**src/rtl/risc_seq_ctrl_if.sv**
```systemverilog
// ---------------------------------------------------------------------------
// risc_seq_ctrl_if
// Bundle between the sequencer and the accumulator-core datapath.
//   opcode      : instruction-register opcode (OPCODE_W bits)
//   zero        : accumulator == 0 flag
//   mem_ready   : memory handshake, high when the access completes
//   resume      : single-cycle pulse that leaves the halted state
//   mem_rd, load_ir, inc_pc, load_ac, load_pc, mem_wr : datapath strobes
//   halt        : halt indication
//   phase       : encoded sequencer state for debug
//   timeout_err : sticky memory-timeout flag
// Modports: master = sequencer side, slave = datapath/memory side.
// ---------------------------------------------------------------------------
interface risc_seq_ctrl_if #(
    parameter int OPCODE_W = 3
);
    logic [OPCODE_W-1:0] opcode;
    logic                zero;
    logic                mem_ready;
    logic                resume;
    logic                mem_rd;
    logic                load_ir;
    logic                inc_pc;
    logic                load_ac;
    logic                load_pc;
    logic                mem_wr;
    logic                halt;
    logic [3:0]          phase;
    logic                timeout_err;

    modport master (
        input  opcode, zero, mem_ready, resume,
        output mem_rd, load_ir, inc_pc, load_ac, load_pc, mem_wr,
        output halt, phase, timeout_err
    );

    modport slave (
        output opcode, zero, mem_ready, resume,
        input  mem_rd, load_ir, inc_pc, load_ac, load_pc, mem_wr,
        input  halt, phase, timeout_err
    );
endinterface

```
**src/rtl/risc_seq_ctrl.sv**
```systemverilog
// ---------------------------------------------------------------------------
// risc_seq_ctrl
// Eight-phase fetch/execute sequencer for the accumulator RISC core, with a
// memory-ready wait handshake, wait-state timeout, a halted state with
// resume, and a debug phase output.
// Ports:
//   clk     : rising-edge clock
//   rst_    : asynchronous active-low reset
//   step_en : (CTRL_SINGLE_STEP_EN only) park in HALTED after each STORE
//   bus     : risc_seq_ctrl_if.master (opcode/zero/mem_ready/resume in,
//             strobes/halt/phase/timeout_err out)
// Parameters:
//   OPCODE_W : opcode width (>=3); any nonzero bit above bit 2 means HLT
//   WAIT_MAX : consecutive mem_ready-low cycles tolerated, 1..255
// Optional feature macro: CTRL_SINGLE_STEP_EN
// ---------------------------------------------------------------------------
module risc_seq_ctrl #(
    parameter int OPCODE_W = 3,
    parameter int WAIT_MAX = 15
) (
    input  logic            clk,
    input  logic            rst_,
`ifdef CTRL_SINGLE_STEP_EN
    input  logic            step_en,
`endif
    risc_seq_ctrl_if.master bus
);
    typedef enum logic [3:0] {
        S_INST_ADDR  = 4'd0,
        S_INST_FETCH = 4'd1,
        S_INST_LOAD  = 4'd2,
        S_IDLE       = 4'd3,
        S_OP_ADDR    = 4'd4,
        S_OP_FETCH   = 4'd5,
        S_ALU_OP     = 4'd6,
        S_STORE      = 4'd7,
        S_HALTED     = 4'd8
    } state_e;

    typedef enum logic [2:0] {
        OP_HLT = 3'd0, OP_SKZ = 3'd1, OP_ADD = 3'd2, OP_AND = 3'd3,
        OP_XOR = 3'd4, OP_LDA = 3'd5, OP_STO = 3'd6, OP_JMP = 3'd7
    } op_e;

    localparam logic [7:0] WAIT_LIMIT = 8'(WAIT_MAX);

    // Wider opcodes: anything outside the 3-bit space is treated as HLT.
    function automatic op_e decode_op(input logic [OPCODE_W-1:0] raw);
        logic [OPCODE_W-1:0] upper;
        upper = raw >> 3;
        if (upper != '0) return OP_HLT;
        return op_e'(raw[2:0]);
    endfunction

    state_e     state_q, state_d;
    logic [7:0] wait_cnt_q, wait_cnt_d;
    logic       timeout_err_q, timeout_err_d;

    op_e  op;
    logic is_aluop;
    logic wait_phase;

    assign op         = decode_op(bus.opcode);
    assign is_aluop   = (op == OP_ADD) || (op == OP_AND) ||
                        (op == OP_XOR) || (op == OP_LDA);
    // Only memory-reading phases stall on mem_ready.
    assign wait_phase = (state_q == S_INST_FETCH) ||
                        ((state_q == S_OP_FETCH) && is_aluop);

    always_ff @(posedge clk or negedge rst_) begin
        if (!rst_) begin
            state_q       <= S_INST_ADDR;
            wait_cnt_q    <= '0;
            timeout_err_q <= 1'b0;
        end else begin
            state_q       <= state_d;
            wait_cnt_q    <= wait_cnt_d;
            timeout_err_q <= timeout_err_d;
        end
    end

    // Next state. The counter defaults to 0 so it clears on every state
    // change; it only counts while a wait phase is being held.
    always_comb begin
        state_d       = state_q;
        wait_cnt_d    = '0;
        timeout_err_d = timeout_err_q;
        if (wait_phase && !bus.mem_ready) begin
            if (wait_cnt_q == WAIT_LIMIT) begin
                state_d       = S_HALTED;
                timeout_err_d = 1'b1;
            end else begin
                wait_cnt_d = wait_cnt_q + 8'd1;
            end
        end else begin
            case (state_q)
                S_INST_ADDR:  state_d = S_INST_FETCH;
                S_INST_FETCH: state_d = S_INST_LOAD;
                S_INST_LOAD:  state_d = S_IDLE;
                S_IDLE:       state_d = S_OP_ADDR;
                S_OP_ADDR:    state_d = (op == OP_HLT) ? S_HALTED : S_OP_FETCH;
                S_OP_FETCH:   state_d = S_ALU_OP;
                S_ALU_OP:     state_d = S_STORE;
`ifdef CTRL_SINGLE_STEP_EN
                S_STORE:      state_d = step_en ? S_HALTED : S_INST_ADDR;
`else
                S_STORE:      state_d = S_INST_ADDR;
`endif
                S_HALTED: begin
                    // A timeout is fatal until reset: resume cannot clear it.
                    if (bus.resume && !timeout_err_q) state_d = S_INST_ADDR;
                end
                default:      state_d = S_INST_ADDR;
            endcase
        end
    end

    // Moore strobes: depend on state and opcode/zero only, never mem_ready.
    always_comb begin
        bus.mem_rd  = 1'b0;
        bus.load_ir = 1'b0;
        bus.inc_pc  = 1'b0;
        bus.load_ac = 1'b0;
        bus.load_pc = 1'b0;
        bus.mem_wr  = 1'b0;
        bus.halt    = 1'b0;
        case (state_q)
            S_INST_FETCH: bus.mem_rd = 1'b1;
            S_INST_LOAD, S_IDLE: begin
                bus.mem_rd  = 1'b1;
                bus.load_ir = 1'b1;
            end
            S_OP_ADDR: begin
                bus.inc_pc = 1'b1;
                bus.halt   = (op == OP_HLT);
            end
            S_OP_FETCH: bus.mem_rd = is_aluop;
            S_ALU_OP: begin
                bus.mem_rd  = is_aluop;
                bus.load_ac = is_aluop;
                bus.inc_pc  = (op == OP_SKZ) && bus.zero;
                bus.load_pc = (op == OP_JMP);
            end
            S_STORE: begin
                bus.mem_rd  = is_aluop;
                bus.load_ac = is_aluop;
                bus.load_pc = (op == OP_JMP);
                bus.inc_pc  = (op == OP_JMP);
                bus.mem_wr  = (op == OP_STO);
            end
            S_HALTED: bus.halt = 1'b1;
            default: ;
        endcase
    end

    assign bus.phase       = state_q;
    assign bus.timeout_err = timeout_err_q;

endmodule

```
**src/flat_wrapper.sv**
```systemverilog
// flat-port wrapper written by rule: the top's interface ports become plain ports
module risc_seq_ctrl_flat 
#(
    parameter int OPCODE_W = 3,
    parameter int WAIT_MAX = 15
)
  (clk, rst_, bus_opcode, bus_zero, bus_mem_ready, bus_resume, bus_mem_rd, bus_load_ir, bus_inc_pc, bus_load_ac, bus_load_pc, bus_mem_wr, bus_halt, bus_phase, bus_timeout_err);
  risc_seq_ctrl_if #(.OPCODE_W(OPCODE_W)) bus_i ();
  input  logic clk;
  input  logic rst_;
  input wire logic [$bits(bus_i.opcode)-1:0] bus_opcode;
  input wire logic [$bits(bus_i.zero)-1:0] bus_zero;
  input wire logic [$bits(bus_i.mem_ready)-1:0] bus_mem_ready;
  input wire logic [$bits(bus_i.resume)-1:0] bus_resume;
  output wire logic [$bits(bus_i.mem_rd)-1:0] bus_mem_rd;
  output wire logic [$bits(bus_i.load_ir)-1:0] bus_load_ir;
  output wire logic [$bits(bus_i.inc_pc)-1:0] bus_inc_pc;
  output wire logic [$bits(bus_i.load_ac)-1:0] bus_load_ac;
  output wire logic [$bits(bus_i.load_pc)-1:0] bus_load_pc;
  output wire logic [$bits(bus_i.mem_wr)-1:0] bus_mem_wr;
  output wire logic [$bits(bus_i.halt)-1:0] bus_halt;
  output wire logic [$bits(bus_i.phase)-1:0] bus_phase;
  output wire logic [$bits(bus_i.timeout_err)-1:0] bus_timeout_err;
  assign bus_i.opcode = bus_opcode;
  assign bus_i.zero = bus_zero;
  assign bus_i.mem_ready = bus_mem_ready;
  assign bus_i.resume = bus_resume;
  assign bus_mem_rd = bus_i.mem_rd;
  assign bus_load_ir = bus_i.load_ir;
  assign bus_inc_pc = bus_i.inc_pc;
  assign bus_load_ac = bus_i.load_ac;
  assign bus_load_pc = bus_i.load_pc;
  assign bus_mem_wr = bus_i.mem_wr;
  assign bus_halt = bus_i.halt;
  assign bus_phase = bus_i.phase;
  assign bus_timeout_err = bus_i.timeout_err;
  risc_seq_ctrl #(.OPCODE_W(OPCODE_W), .WAIT_MAX(WAIT_MAX)) u_core (.clk(clk), .rst_(rst_), .bus(bus_i));
endmodule
```
**config.mk**
```make
export PLATFORM = ihp-sg13g2
export DESIGN_NAME = risc_seq_ctrl_flat
export DESIGN_NICKNAME = d
export VERILOG_FILES = /design/src/rtl/risc_seq_ctrl_if.sv /design/src/rtl/risc_seq_ctrl.sv /design/src/flat_wrapper.sv
export SDC_FILE = /design/constraint.sdc
export NUM_CORES = 1
export LEC_CHECK = 0
export BUFFER_PORTS_ARGS = -buffer_cell sg13g2_buf_1
export CORE_AREA = 18 18 81 84
export CTS_BUF_LIST = sg13g2_buf_16
export DETAILED_ROUTE_END_ITERATION = 8
export DIE_AREA = 0 0 99 102
export GPL_ROUTABILITY_DRIVEN = 1
export PLACE_DENSITY = 0.56
export SLEW_MARGIN = 20
export SYNTH_ARGS = -nofsm -noshare
export SYNTH_HDL_FRONTEND = slang
export SYNTH_SLANG_ARGS = --single-unit
```
**constraint.sdc**
```tcl
create_clock -name clk -period 1.31 [get_ports clk]
set_clock_uncertainty 0.05 [all_clocks]
set_input_delay 0.0655 -clock clk [delete_from_list [all_inputs] [get_ports clk]]
set_output_delay 0.0655 -clock clk [all_outputs]
set_load 0.005 [all_outputs]
```
==> flow_summary.ini, run 1 <==
[placed_design]
place_inst = 110
dp.final_hpwl_mm = 2.08
finalWeightedCongestion = 0.456
io_buffers = 19

[worst_setup_path]
critical_path.cell_chain = nor2b_1 -> nand4_1 -> nor3_1 -> buf_1
end_kind = primary output
crit_slowest_cell = dfrbpq_1
worstPathMaxFanout = 8
critPathTopFamily = simple AND/OR/NAND/NOR gates
required_ns = 1.19
cp.arrival_ns = 0.98
cp_num_buf_inv = 1
critPathKind = reg2out
critical-path-max-stage-delay_ns = 0.25
startpoint_type = register

[timing]
max_freq_mhz = 911
tightestPinTransition_ns = 0.283
post-route-min-period_ns = 1.10
setup_tns_ns = 0
hold_ws_ns = 0.151
maxSlewViolCount = 0
hold_violations = 0
setup_viol = 0
rsz0062_at_grt = no
min_period_over_period_pct = 83.8
relSlewSlack_pct = 88.7
fanout_violations = 0

[cts]
path_clk_slew_ns = 0.02
clk_latency_ns = 0.12
cts_buffers = 3
h-tree-depth = 1
cts.repair.resized = 0
postCtsSetupBuffers = 0
cts-root-buf = buf_16
cts_num_sinks = 13
holdBufCountCts = 0
cts_buffer_depth = 2
cts_tree = built

[logic_synthesis]
avgSynthCellArea_um2 = 15.6
yosys.cell_types.count = 26
synth_common_cells = nor2_1, dfrbpq_1, inv_1
netlist_area_um2 = 1360
syn_nets = 95
yosysSeqAreaShare_pct = 47.0
synth_top_area_cell = dfrbpq_1
ys_top_cells_by_area = dfrbpq_1, nor2_1, xor2_1
synth_top_area_share_pct = 47.0
synth_flop_cell = dfrbpq_1
synth.ff_latch_count = 13
yosysWarnings = 1
postSynthCellCount = 87
yosysMostFrequentCell = nor2_1

[routing]
viasPerCell = 6.03
finalWirelength_mm = 2.59
ant_nets = 0
num_vias = 687
firstDrtPassIters = 4
drc_errors = 0
wire_per_inst_um = 22.7
drtIter0Drc = 27

[grt]
grt_usage_pct = 3.89
grt_max_degree = 9
grt_first_pass_wirelength_mm = 4.36
grt-ovfl-total = 0
grt_pass1_vias = 731
antenna_found_initial = 0

[job]
maxCapViolCount = 0

[finish]
antenna_cells = 0
area_growth_syn_to_layout_pct = 22.2
final_cell_count_no_fill = 114
final_layout_size_suffix_gt1_share_pct = 5.26
final_nets = 123

[floorplanning]
start_util_pct = 33.8
io_pins = 20
fp.dieW_um = 99
fp-row-count = 17
dieArea_um2 = 10100
core_area_um2 = 4010
chipHeight_um = 102
taps = 0

[power_and_ir_drop]
power_density_nw_per_um2 = 873
peakVddDrop_v = 0.0113
p_leak_nw = 151
power_w = 0.00145

[outcome]
status = complete, no violations

[min_path]
min_path_type = in2reg
tightest hold or removal path: cells and delay by family:
family / cells / cell delay, ns
and+or+nand+nor: 1 / 0.05
buffers and inverters: 1 / 0.07
AOI/OAI and AO/OA: 2 / 0.10
layout make-up:
cell class | instances | area [um2]
Fill cell | 269 | 2350
Inverter | 7 | 38.1
Sequential cell | 13 | 637
Clock buffer | 3 | 136
Clock inverter | 1 | 5.44
Multi-Input combinational cell | 65 | 659
Timing Repair Buffer | 25 | 181
report_power, final:
part | switching [W] | internal (W)
logic | 0.000204 | 0.000135
registers | 0.0000411 | 0.000617
clock network | 0.000113 | 0.000336
path summary, 6_finish.rpt:
| path | cells after the start | start | to | slack, ns |
|---|---|---|---|---|
| hold / removal | 4 | bus_mem_ready | u_core.bus.phase[2]$_DFFE_PN0P_ | 0.15 |
| max in group asynchronous | 2 | rst_ | u_core.bus.phase[0]$_DFFE_PN0P_ | 0.74 |
| min in group asynchronous | 1 | rst_ | u_core.wait_cnt_q[0]$_DFF_PN0_ | 0.18 |
| setup / recovery | 4 | u_core.bus.phase[2]$_DFFE_PN0P_ | bus_mem_wr | 0.21 |
| hold reg to reg | 2 | u_core.bus.timeout_err$_DFFE_PN0P_ | u_core.bus.timeout_err$_DFFE_PN0P_ | 0.25 |
| setup reg to reg | 5 | u_core.bus.phase[3]$_DFFE_PN0P_ | u_core.bus.phase[3]$_DFFE_PN0P_ | 0.30 |
metal layers:
layer / routed length [um] / global-route usage, %
Metal5: 0 / 0
Metal4: 41 / 0
Metal3: 1200 / 6.24
Metal2: 1350 / 9.64
flip-flops by register name, summed over array words and instances (netlist names):
register and count:
u_core.bus.phase 4, u_core.bus.timeout_err 1, u_core.wait_cnt_q 8
cells by family after synthesis:
logic type	count (synthesis)	synth area share [%]
mux	1	1.34
compound gates	13	10.3
flops	13	47.0
simple gates	43	28.4
xor+xnor	8	8.57
buf+inv	9	4.42
cells in the final DEF (no fill, tap or decap), types with 3 or more instances in the layout:
cell,netlist,final
buf_1,1,25
nor2_1,14,14
dfrbpq_1,13,13
inv_1,7,8
nor3_1,6,6
xor2_1,5,5
nand2_1,5,5
nand4_1,4,4
a21oi_1,4,4
o21ai_1,4,4
xnor2_1,3,3
nand3_1,3,3
buf_16,0,3
stage by stage:
stage	area, um2	setup WS (ns)	util, %
global route	1660	0.0867	41.3
detailed placement	1520	0.301	37.8
finish	1660	0.212	41.3
global placement	1520	0.309	37.8
CTS	1660	0.193	41.3
floorplan	1360	0.369	-
(Power assumes the default switching activity.)
==> inputs of run 2 (changes only) <==
--- a/config.mk
+++ b/config.mk
@@ -5,6 +5,7 @@
 export SDC_FILE = /design/constraint.sdc
 export NUM_CORES = 1
 export LEC_CHECK = 0
+export ABC_AREA = 1
 export BUFFER_PORTS_ARGS = -buffer_cell sg13g2_buf_1
 export CORE_AREA = 18 18 81 84
 export CTS_BUF_LIST = sg13g2_buf_16
==> constraint.sdc (replaced) <==
create_clock -name clk -period 1.1 [get_ports clk]
set_clock_uncertainty 0.05 [all_clocks]
set_input_delay 0.055 -clock clk [delete_from_list [all_inputs] [get_ports clk]]
set_output_delay 0.055 -clock clk [all_outputs]
set_load 0.005 [all_outputs]
==> run 2 against run 1 <==
Setup slack worse by 0.14 ns. Utilization up 0.81 points. Power up 28%. Die area unchanged. Count of clock-buffer cells in the layout unchanged. Global-route usage down 0.052 points. Area after synthesis up 0.40%. Highest routed layer unchanged.
==> flow_summary.ini, run 2 <==
[worst_setup_path]
cp.arrival_ns = 0.92
required_ns = 1.00
end_kind = primary output
cp_num_buf_inv = 3
crit_slowest_cell = dfrbpq_2
cp-startpoint = u_core.bus.phase[3]$_DFFE_PN0P_
critical_path.cell_chain = inv_2 -> nand2_2 -> buf_1 -> nor4_1 -> nor2_1 -> o21ai_1 -> buf_1
critical-path-max-stage-delay_ns = 0.20
worstPathMaxFanout = 6
startpoint_type = register
cpMostUsedCell = buf_1
critPathTopFamily = simple AND/OR/NAND/NOR gates
r2r-start = u_core.bus.phase[3]$_DFFE_PN0P_
critPathKind = reg2out

[routing]
wl_metal2_mm = 1.43
firstDrtPassIters = 4
num_vias = 720
ant_nets = 0
dr.max_layer_used = Metal4
wl_metal3_mm = 1.20
drtIter0Drc = 41
viasPerCell = 5.71
finalWirelength_mm = 2.66
wire_per_inst_um = 21.1
metal4WireLength_um = 29
drc_errors = 0

[finish]
area_growth_syn_to_layout_pct = 24.1
largest_register_ffs = 8
final_common_cell = buf_1
final_layout_size_suffix_gt1_share_pct = 13.5
final_cell_mix = buf_1, nand2_1, nor2_1, inv_1, dfrbpq_1
antenna_cells = 0
regMostFlops = u_core.wait_cnt_q
final_nets = 135

[floorplanning]
taps = 0
chipHeight_um = 102
dieArea_um2 = 10100
core_area_um2 = 4010
start_util_pct = 33.9
fp.dieW_um = 99
fp-row-count = 17
io_pins = 20

[cts]
h-tree-depth = 1
path_clk_slew_ns = 0.02
holdBufCountCts = 0
cts-root-buf = buf_16
clk_latency_ns = 0.12
cts_buffers = 3
cts_buffer_depth = 2
cts_tree = built
cts_num_sinks = 13

[logic_synthesis]
postSynthCellCount = 97
yosysMostFrequentCell = nand2_1
netlist_area_um2 = 1360
yosysWarnings = 1
ys_top_cells_by_area = dfrbpq_1, nand2_1, nor2_1
synth_common_cells = nand2_1, nor2_1, dfrbpq_1
avgSynthCellArea_um2 = 14.0
syn_nets = 105
yosys.cell_types.count = 24
synth_top_area_share_pct = 46.8
synth_top_area_cell = dfrbpq_1
synth_flop_cell = dfrbpq_1
yosysSeqAreaShare_pct = 46.8
synth.ff_latch_count = 13

[outcome]
status = complete, no violations

[grt]
grt-ovfl-total = 0
grt_usage_pct = 3.84
grt_max_degree = 9
antenna_found_initial = 0
grt_first_pass_wirelength_mm = 4.28
grt_pass1_vias = 694

[placed_design]
io_buffers = 19
dp.final_hpwl_mm = 2.14
finalWeightedCongestion = 0.452

[timing]
tightestPinTransition_ns = 0.189
hold_violations = 0
setup_viol = 0
max_freq_mhz = 973
maxSlewViolCount = 0
post-route-min-period_ns = 1.03
relSlewSlack_pct = 92.5
min_period_over_period_pct = 93.4
setup_tns_ns = 0
fanout_violations = 0

[power_and_ir_drop]
peakVddDrop_v = 0.00670
power_w = 0.00184
power_density_nw_per_um2 = 1090
p_leak_nw = 153

[job]
maxCapViolCount = 0

[min_path]
min_from = bus_mem_ready
min_path_type = in2reg
-- run 2: cell types whose count changed after synthesis, moves of 2 or more --
cell and delta:
nand2b_1 -2, nor3_1 +2, inv_1 +4, inv_2 +2
nand4_1 -3, nand2b_2 +2, nand3_1 +4, xor2_1 -4
nand2_1 +12, a21oi_1 -3, xnor2_1 -2, nand2_2 +2
-- run 2: report_power, final --
| group | switching, W | internal (W) | total, W |
|---|---|---|---|
| Clock | 0.000137 | 0.000400 | 0.000537 |
| Combinational | 0.000288 | 0.000187 | 0.000475 |
| Sequential | 0.0000658 | 0.000768 | 0.000833 |
| Total | 0.000491 | 0.00135 | 0.00184 |
-- run 2: final timing paths --
check	end	slack, ns	depth (start not counted)
max	bus_inc_pc	0.07	7
min	u_core.bus.phase[1]$_DFFE_PN0P_	0.12	3
max reg2reg	u_core.bus.phase[3]$_DFFE_PN0P_	0.09	9
min reg2reg	u_core.wait_cnt_q[0]$_DFF_PN0_	0.24	1
max in group asynchronous	u_core.bus.timeout_err$_DFFE_PN0P_	0.61	2
min in group asynchronous	u_core.wait_cnt_q[4]$_DFF_PN0_	0.20	1
-- run 2: kinds of logic (layout without fill, tap and decap cells) --
family / Yosys count / count (layout) / share of synthesized area [%]
simple gates: 62 / 62 / 40.0
xor+xnor: 2 / 2 / 2.13
compound gates: 7 / 7 / 5.60
flops: 13 / 13 / 46.8
buf+inv: 13 / 42 / 5.47
-- run 2: stage by stage --
step	area [um2]	util, %	hold slack, ns	worst slack, ns	std cells
after floorplan	1360	-	0.0904	0.209	97
after global placement	1520	38.0	0.222	0.0556	119
after detailed placement	1520	38.0	0.231	0.0303	119
after global routing	1690	42.1	0.138	-0.0170	126
final	1690	42.1	0.119	0.0724	126
after CTS	1660	41.5	0.119	0.0233	123
-- run 2: tightest hold or removal path, delay by kind of cell --
family,cells,cell delay (ns)
AOI/OAI and AO/OA,1,0.09
buffers and inverters,1,0.07
and+or+nand+nor,1,0.05
-- run 2: timing repair --
item,CTS,global route
hold endpoints to repair,0,0
gates resized for setup,0,2
setup buffers,0,3
setup endpoints to repair,0,9
-- run 2: per-layer routing --
| layer | GRT usage [%] | vias up |
|---|---|---|
| Metal1 | - | 385 |
| Metal2 | 9.26 | 330 |
| Metal3 | 6.35 | 5 |
| Metal4 | 0 | 0 |
| Metal5 | 0 | - |
-- run 2: cell type report --
| type | instances | area (um2) |
|---|---|---|
| clock buffers | 3 | 136 |
| inverters | 13 | 74.4 |
| multi-input cells | 71 | 650 |
| fillers | 257 | 2320 |
| repair buffers | 25 | 183 |
| flip-flops and latches | 13 | 640 |
| clock inverters | 1 | 5.44 |
==> inputs of run 3 (changes only) <==
==> constraint.sdc (replaced) <==
create_clock -name clk -period 1.3 [get_ports clk]
set_clock_uncertainty 0.05 [all_clocks]
set_input_delay 0.065 -clock clk [delete_from_list [all_inputs] [get_ports clk]]
set_output_delay 0.065 -clock clk [all_outputs]
set_load 0.005 [all_outputs]
==> run 3 against run 2 <==
Sequential cell count unchanged. Wire length decreased by 0.71%. Utilization decreased by 1.0 points. Critical path depth increased by 1. Critical path type is now reg2reg.
==> flow_summary.ini, run 3 (synthesized netlist as in run 2, its figures left out) <==
[routing]
drtIter0Drc = 50
finalWirelength_mm = 2.64
drc_errors = 0
ant_nets = 0
wl_metal3_mm = 1.17
wl_metal2_mm = 1.42
wire_per_inst_um = 21.8
viasPerCell = 5.84
metal4WireLength_um = 52
firstDrtPassIters = 4
num_vias = 707

[cts]
cts.repair.resized = 0
path_clk_slew_ns = 0.02
cts-root-buf = buf_16
h-tree-depth = 1
cts_buffer_depth = 2
cts_buffers = 3
cts_tree = built
postCtsSetupBuffers = 0
cts_num_sinks = 13
holdBufCountCts = 0
clk_latency_ns = 0.12

[floorplanning]
core_area_um2 = 4010
chipHeight_um = 102
io_pins = 20
fp-row-count = 17
start_util_pct = 33.9
dieArea_um2 = 10100
fp.dieW_um = 99
taps = 0

[timing]
maxSlewViolCount = 0
min_period_over_period_pct = 81.0
fanout_violations = 0
post-route-min-period_ns = 1.05
relSlewSlack_pct = 92.5
max_freq_mhz = 950
rsz0062_at_grt = no
setup_tns_ns = 0
hold_violations = 0
tightestPinTransition_ns = 0.188
hold_ws_ns = 0.144
setup_viol = 0

[worst_setup_path]
end_kind = register
critPathKind = reg2reg
required_ns = 1.25
crit_slowest_cell = dfrbpq_1
critical-path-max-stage-delay_ns = 0.24
critical_path.cell_chain = nand2_2 -> nor2_2 -> nand2_2 -> nand2_1 -> nand2b_2 -> nand2_1 -> nor2_1 -> nor2b_1
worstPathMaxFanout = 8
cp.arrival_ns = 1.00
startpoint_type = register

[finish]
final_layout_size_suffix_gt1_share_pct = 11.6
area_growth_syn_to_layout_pct = 21.1
regArea_um2 = 637
multiInputGateArea_um2 = 650
final_common_cell = buf_1
final_cell_mix = buf_1, nand2_1, nor2_1, dfrbpq_1, inv_1
largest_register_ffs = 8
antenna_cells = 0
regMostFlops = u_core.wait_cnt_q
num-fill-cells = 265
final_nets = 130

[power_and_ir_drop]
power_density_nw_per_um2 = 934
peakVddDrop_v = 0.00963
p_leak_nw = 153

[outcome]
status = complete, no violations

[grt]
grt_usage_pct = 3.93
grt-ovfl-total = 0
grt_pass1_vias = 726
grt_first_pass_wirelength_mm = 4.33
grt_max_degree = 9
antenna_found_initial = 0

[placed_design]
finalWeightedCongestion = 0.455
io_buffers = 19
dp.final_hpwl_mm = 2.16

[min_path]
min_path_type = in2reg

[job]
maxCapViolCount = 0
-- run 3: cell types whose count changed in the layout (fill, tap and decap cells not counted), sizes merged --
cell,change
buf,-5
-- run 3: layer usage --
layer | global-route usage, % | vias to the layer above | share of wire [%]
Metal1 | - | 377 | -
Metal2 | 10.2 | 320 | 54
Metal3 | 5.98 | 10 | 44
Metal4 | 0 | 0 | 2.0
Metal5 | 0 | - | 0
-- run 3: final timing paths --
| kind | startpoint | endpoint | slack, ns | depth (start not counted) |
|---|---|---|---|---|
| worst min register to register | u_core.bus.timeout_err$_DFFE_PN0P_ | u_core.bus.timeout_err$_DFFE_PN0P_ | 0.24 | 2 |
| worst min-delay path | bus_mem_ready | u_core.bus.phase[1]$_DFFE_PN0P_ | 0.14 | 3 |
| min in group asynchronous | rst_ | u_core.wait_cnt_q[4]$_DFF_PN0_ | 0.21 | 1 |
| max in group asynchronous | rst_ | u_core.bus.phase[2]$_DFFE_PN0P_ | 0.74 | 2 |
| worst max-delay path | u_core.bus.phase[2]$_DFFE_PN0P_ | u_core.bus.phase[3]$_DFFE_PN0P_ | 0.25 | 8 |
| worst max register to register | u_core.bus.phase[2]$_DFFE_PN0P_ | u_core.bus.phase[3]$_DFFE_PN0P_ | 0.25 | 8 |
-- run 3: power breakdown --
part | total, W | switching, W | internal (W)
Clock | 0.000453 | 0.000114 | 0.000338
Sequential | 0.000700 | 0.0000553 | 0.000644
Combinational | 0.000387 | 0.000245 | 0.000141
Total | 0.00154 | 0.000415 | 0.00112
-- run 3: final cells by class --
type	count	share of cell area [%]
Sequential cell	13	38.7
Timing Repair Buffer	20	8.81
Clock inverter	1	0.330
Clock buffer	3	8.26
Multi-Input combinational cell	71	39.4
Inverter	13	4.52
-- run 3: critical path: cells and delay by family (launching register included) --
kind | cells | cell delay [ns]
flops | 1 | 0.24
simple gates | 8 | 0.64
-- run 3: through the flow --
| stage | setup WS, ns | util [%] | power [W] | cells | cell area, um2 |
|---|---|---|---|---|---|
| floorplan | 0.409 | - | 0.000939 | 97 | 1360 |
| global placement | 0.253 | 37.6 | 0.00109 | 117 | 1510 |
| detailed placement | 0.241 | 37.6 | 0.00109 | 117 | 1510 |
| CTS | 0.229 | 41.1 | 0.00155 | 121 | 1650 |
| global route | 0.124 | 41.1 | 0.00163 | 121 | 1650 |
| finish | 0.247 | 41.1 | 0.00154 | 121 | 1650 |
